## config.mk

```make
export PLATFORM = asap7
export DESIGN_NAME = elastic_rr_arbiter
export DESIGN_NICKNAME = d
export VERILOG_FILES = /design/src/rtl/elastic_rr_arbiter.sv
export SDC_FILE = /design/constraint.sdc
export NUM_CORES = 1
export LEC_CHECK = 0
export BUFFER_PORTS_ARGS = -buffer_cell BUFx2_ASAP7_75t_R
export CAP_MARGIN = 20
export CORE_UTILIZATION = 47
export CORNER = WC
export CTS_BUF_LIST = BUFx8_ASAP7_75t_R
export DETAILED_ROUTE_END_ITERATION = 12
export PLACE_DENSITY = 0.77
export SLEW_MARGIN = 5
export SYNTH_ARGS = -nofsm -noshare
export SYNTH_HDL_FRONTEND = slang
export SYNTH_SLANG_ARGS = --single-unit
```

## constraint.sdc

```tcl
# times in ps, capacitances in fF
create_clock -name clk -period 390 [get_ports clk]
set_clock_uncertainty 20 [all_clocks]
set_input_delay 0 -clock clk [delete_from_list [all_inputs] [get_ports clk]]
set_output_delay 0 -clock clk [all_outputs]
set_load 5 [all_outputs]
```

## src/rtl/elastic_rr_arbiter.sv

```systemverilog
// -----------------------------------------------------------------------------
// elastic_rr_arbiter
//
// Round-robin arbiter that merges N elastic (valid/ready) requester channels
// into one elastic output channel through a single-entry registered stage.
// A synchronous flush empties the output stage and blocks every requester.
// Beats thrown away by a flush are counted in a saturating counter.
//
// Ports:
//   clk         rising-edge clock
//   rst         asynchronous active-low reset
//   in_data_i   requester data, requester k at bits [k*DW +: DW]
//   in_valid_i  per-requester valid
//   in_ready_o  per-requester ready (at most one bit set)
//   flush_i     synchronous flush: no accept, held beat discarded if stalled
//   dout_o      output data
//   valid_o     output valid (output stage full)
//   ready_i     downstream ready
//   grant_o     one-hot source of the held beat, 0 when empty
//   drop_cnt_o  saturating count of beats discarded by flush
// -----------------------------------------------------------------------------
module elastic_rr_arbiter #(
    parameter int DW = 16,
    parameter int N  = 4,
    parameter int CW = 8
) (
    input  logic            clk,
    input  logic            rst,
    input  logic [N*DW-1:0] in_data_i,
    input  logic [N-1:0]    in_valid_i,
    output logic [N-1:0]    in_ready_o,
    input  logic            flush_i,
    output logic [DW-1:0]   dout_o,
    output logic            valid_o,
    input  logic            ready_i,
    output logic [N-1:0]    grant_o,
    output logic [CW-1:0]   drop_cnt_o
);

    localparam int            PW    = $clog2(N);
    localparam logic [PW:0]   N_EXT = (PW+1)'(N);
    localparam logic [PW-1:0] LAST  = PW'(N-1);

    logic          full_q;
    logic [DW-1:0] data_q;
    logic [PW-1:0] src_q;
    logic [PW-1:0] ptr_q;
    logic [CW-1:0] drop_q;

    logic [PW-1:0] sel;
    logic          any;
    logic [DW-1:0] sel_data;
    logic          space;
    logic          accept;
    logic          pop;
    logic          discard;

    // Rotating-priority scan: candidates are visited in the order
    // ptr, ptr+1, ..., wrapping modulo N. The extra bit on the candidate
    // index makes the wrap work for N that is not a power of two.
    always_comb begin
        logic [PW:0] cand;
        cand = '0;
        sel  = '0;
        any  = 1'b0;
        for (int i = 0; i < N; i++) begin
            cand = {1'b0, ptr_q} + (PW+1)'(i);
            if (cand >= N_EXT) begin
                cand = cand - N_EXT;
            end
            if (!any && in_valid_i[cand[PW-1:0]]) begin
                any = 1'b1;
                sel = cand[PW-1:0];
            end
        end
    end

    always_comb begin
        sel_data = '0;
        for (int k = 0; k < N; k++) begin
            if (sel == PW'(k)) begin
                sel_data = in_data_i[k*DW +: DW];
            end
        end
    end

    // A pop and a push may happen on the same edge, so the stage has room
    // whenever it is empty or is being drained this cycle.
    assign space   = ~full_q | ready_i;
    assign accept  = any & space & ~flush_i;
    assign pop     = full_q & ready_i;
    assign discard = full_q & ~ready_i & flush_i;

    // rst gates ready so no requester sees a handshake while in reset.
    always_comb begin
        in_ready_o = '0;
        for (int k = 0; k < N; k++) begin
            in_ready_o[k] = rst & accept & (sel == PW'(k));
        end
    end

    always_ff @(posedge clk or negedge rst) begin
        if (!rst) begin
            full_q <= 1'b0;
            data_q <= '0;
            src_q  <= '0;
            ptr_q  <= '0;
        end else begin
            if (accept) begin
                full_q <= 1'b1;
                data_q <= sel_data;
                src_q  <= sel;
                ptr_q  <= (sel == LAST) ? '0 : sel + 1'b1;
            end else if (pop || discard) begin
                full_q <= 1'b0;
            end
        end
    end

    always_ff @(posedge clk or negedge rst) begin
        if (!rst) begin
            drop_q <= '0;
        end else if (discard && (drop_q != {CW{1'b1}})) begin
            drop_q <= drop_q + 1'b1;
        end
    end

    assign valid_o    = full_q;
    assign dout_o     = data_q;
    assign grant_o    = full_q ? (N'(1) << src_q) : '0;
    assign drop_cnt_o = drop_q;

endmodule

```

==> results.json <==
{
  "synthCells": 233,
  "yosys-top-cells-count": "OA211x2, INVx1, AO211x2",
  "yosysTopAreaCell": "DFFASRHQNx1",
  "avgSynthCellArea_um2": 0.1573,
  "yosysMostFrequentCell": "OA211x2",
  "tightest_slew_ps": 125.3,
  "htreeDepth": 2,
  "fmax_mhz": 2207,
  "powerDensity_nw_per_um2": 10570,
  "clk_latency_ps": 65,
  "grtUsagem3_pct": 20.94,
  "p_sw_uw": 234.5,
  "cts_buffers": 5,
  "arrival_ps": 433,
  "ios": 105,
  "worst_setup_path_start_kind": "flop",
  "portBuffers": 104,
  "core-area_um2": 76.05,
  "crit_path_end_kind": "output pin",
  "yosysWarningCount": 1,
  "maxSlewHeadroom_pct": 60.84,
  "gr-total-overflow": 0,
  "async_flop_share_pct": 100.0,
  "ys.flop_type": "DFFASRHQNx1",
  "rsz0062_at_grt": "true",
  "die_w_um": 10.83,
  "wl_per_cell_um": 1.956,
  "p_leak_nw": 578.9,
  "power_frac_comb_pct": 65.4,
  "crit_path_frequent_cell": "BUFx3",
  "netlist.area_leader.share_pct": 29.99,
  "internal_power_uw": 344.2,
  "die_area_um2": 117.3,
  "path_delay_family": "buffers and inverters",
  "cts.sink_count": 29,
  "worstPathCellList": "BUFx3, AOI221x1, BUFx6f, OA21x2, AND4x1, BUFx3",
  "detail_route.wirelength_um": 986,
  "cap_violations": 0,
  "row_count": 32,
  "grt_use_total_pct": 10.05,
  "status": "finished with violations",
  "cp.required_ps": 370,
  "drt_iter0_drc": 76,
  "grt_pass1_wl_mm": 1.529,
  "clockPowerShare_pct": 12.6,
  "via_count": 3267,
  "ys_seq_area_share_pct": 29.99,
  "hold_ws_ps": 4.720,
  "hold_viol": 0,
  "clockRootBuffer": "BUFx8",
  "sequentialPowerShare_pct": 22.0,
  "switching_share_pct": 40.49,
  "grt_max_degree": 35,
  "setup_viol": 23,
  "area_growth_pct": 49.44,
  "failed_checks": "negative setup slack",
  "crit_fanout": 4,
  "busiest_layer": "M3",
  "viasPerCell": 6.482,
  "drv_slew": 0,
  "grt_pass1_vias": 3218,
  "synth-seq-cells": 29,
  "dp_hpwl_um": 658.1,
  "nNetsFinal": 511,
  "netlist_area_um2": 36.65,
  "slowest_delay_ps": 112,
  "crit_buf_inv": 3,
  "antenna_cells": 0,
  "setup_slack_ps": -63.17,
  "cts_tree": "built",
  "fin_crit_ps": 453.2,
  "p_total_uw": 579.2,
  "synth_area_leaders": "DFFASRHQNx1, AO211x2, OA211x2, AO31x2, NOR2x1",
  "min_path_type": "input pin to flop",
  "clock_tree.buffer_depth": 2,
  "crit_type": "flop to output pin",
  "use_m2_pct": 20.06,
  "ir_drop_mv": 3.581,
  "cp_slowest_cell": "DFFASRHQNx1",
  "postRouteAntennaNets": 0,
  "drc": 0,
  "start_util_pct": 48.20,
  "dr.pass1.iters": 2,
  "drive_gt1_share_pct": 68.18,
  "period_share_pct": 116.2,
  "use_m4_pct": 2.909,
  "synth_cell_types": 28,
  "place_congestion": 0.5504,
  "cts.reportedPaths.clkPinSlew_ps": 20,
  "floorplan.die.height_um": 10.83
}
-- registers in the layout (all words and copies together) (netlist names) --
signal / cells
valid_o: 1
ptr_q: 2
src_q: 2
drop_cnt_o: 8
dout_o: 16
-- final timing paths --
kind / start / endpoint / slack, ps / cells past startpoint
max: ptr_q[0] / in_ready_o[3] / -63 / 6
min: in_data_i[10] / dout_o[10] / 5 / 4
max reg2reg: ptr_q[0] / ptr_q[0] / -52 / 8
min reg2reg: src_q[0] / src_q[0] / 82 / 1
max in group asynchronous: rst / dout_o[12] / 292 / 4
min in group asynchronous: rst / drop_cnt_o[0] / 6 / 4
-- placed cells by master, fill, tap and decap left out, types with 2 or more instances in the layout --
master,count
OAI21x1,5
OR4x1,3
BUFx12f,2
OR3x1,4
NAND2x1,2
NOR2x1,20
INVx2,2
AND3x1,3
BUFx8,7
OA211x2,35
AO21x1,4
AND4x2,2
TIEHIx1,29
AO211x2,32
BUFx3,12
AOI21x1,2
DFFASRHQNx1,29
XNOR2x2,3
INVx1,34
BUFx4f,2
AO31x2,16
OA21x2,7
BUFx6f,17
AND4x1,2
BUFx2,159
-- cell families (layout without fill, tap and decap cells) --
logic type	Yosys count	after routing	synth area share [%]
other	1	29	0.1193
xor gates and xnor gates	4	4	1.790
buffers and inverters	57	236	10.82
and+or+nand+nor	40	40	9.905
DFF	29	29	29.99
AOI/OAI and AO/OA	102	102	47.37
-- routing by layer --
layer	share of wire, %	wire length [µm]
M7	0	0
M6	0	0
M2	33	329
M3	50	489
M4	9.7	96
M5	7.1	70
-- worst register-to-register path, stage by stage (launching register included) --
cell	delay [ps]
DFFASRHQNx1	105
BUFx3	40
AOI221x1	44
BUFx6f	45
OA21x2	44
BUFx2	33
BUFx3	29
NAND2x2	18
OA21x2	37
-- cell type report --
type	instances	area [µm²]
flip-flops and latches	29	10.99
multi-input cells	146	21.74
fillers	347	21.27
repair buffers	193	16.08
inverters	35	1.545
tie cells	29	1.268
well taps	64	1.866
clock inverters	1	0.05832
clock buffers	7	1.225
-- power groups by stage --
| stage | registers, mW | clock network [mW] | logic [mW] |
|---|---|---|---|
| final | 0.127 | 0.0728 | 0.379 |
| after global routing | 0.129 | 0.0752 | 0.391 |
| after CTS | 0.127 | 0.0731 | 0.369 |
| after detailed placement | 0.128 | 0 | 0.318 |
| after global placement | 0.127 | 0 | 0.316 |
| after floorplan | 0.130 | 0 | 0.248 |
-- repair_timing --
item / CTS / global route
endpoints found under the setup margin: 24 / 27
gates cloned: 5 / 0
endpoints found under the hold margin: 30 / 0
gates resized for setup: 38 / 5
pin swaps: 22 / 9
hold buffers: 41 / 0
setup buffers: 16 / 1
-- per-stage QoR --
step | TNS [ps] | instance area [µm²] | std cells | setup WS, ps | util [%]
final | -1044 | 54.78 | 504 | -63.17 | 72.03
after global routing | -1162 | 54.78 | 504 | -69.15 | 72.03
after CTS | -906.3 | 54.50 | 503 | -62.00 | 71.66
after detailed placement | -607.3 | 47.47 | 433 | -41.61 | 62.42
after global placement | -418.3 | 47.47 | 433 | -30.75 | 62.42
after floorplan | -939.3 | 38.04 | 261 | -50.87 | -
(Power assumes the default switching activity.)
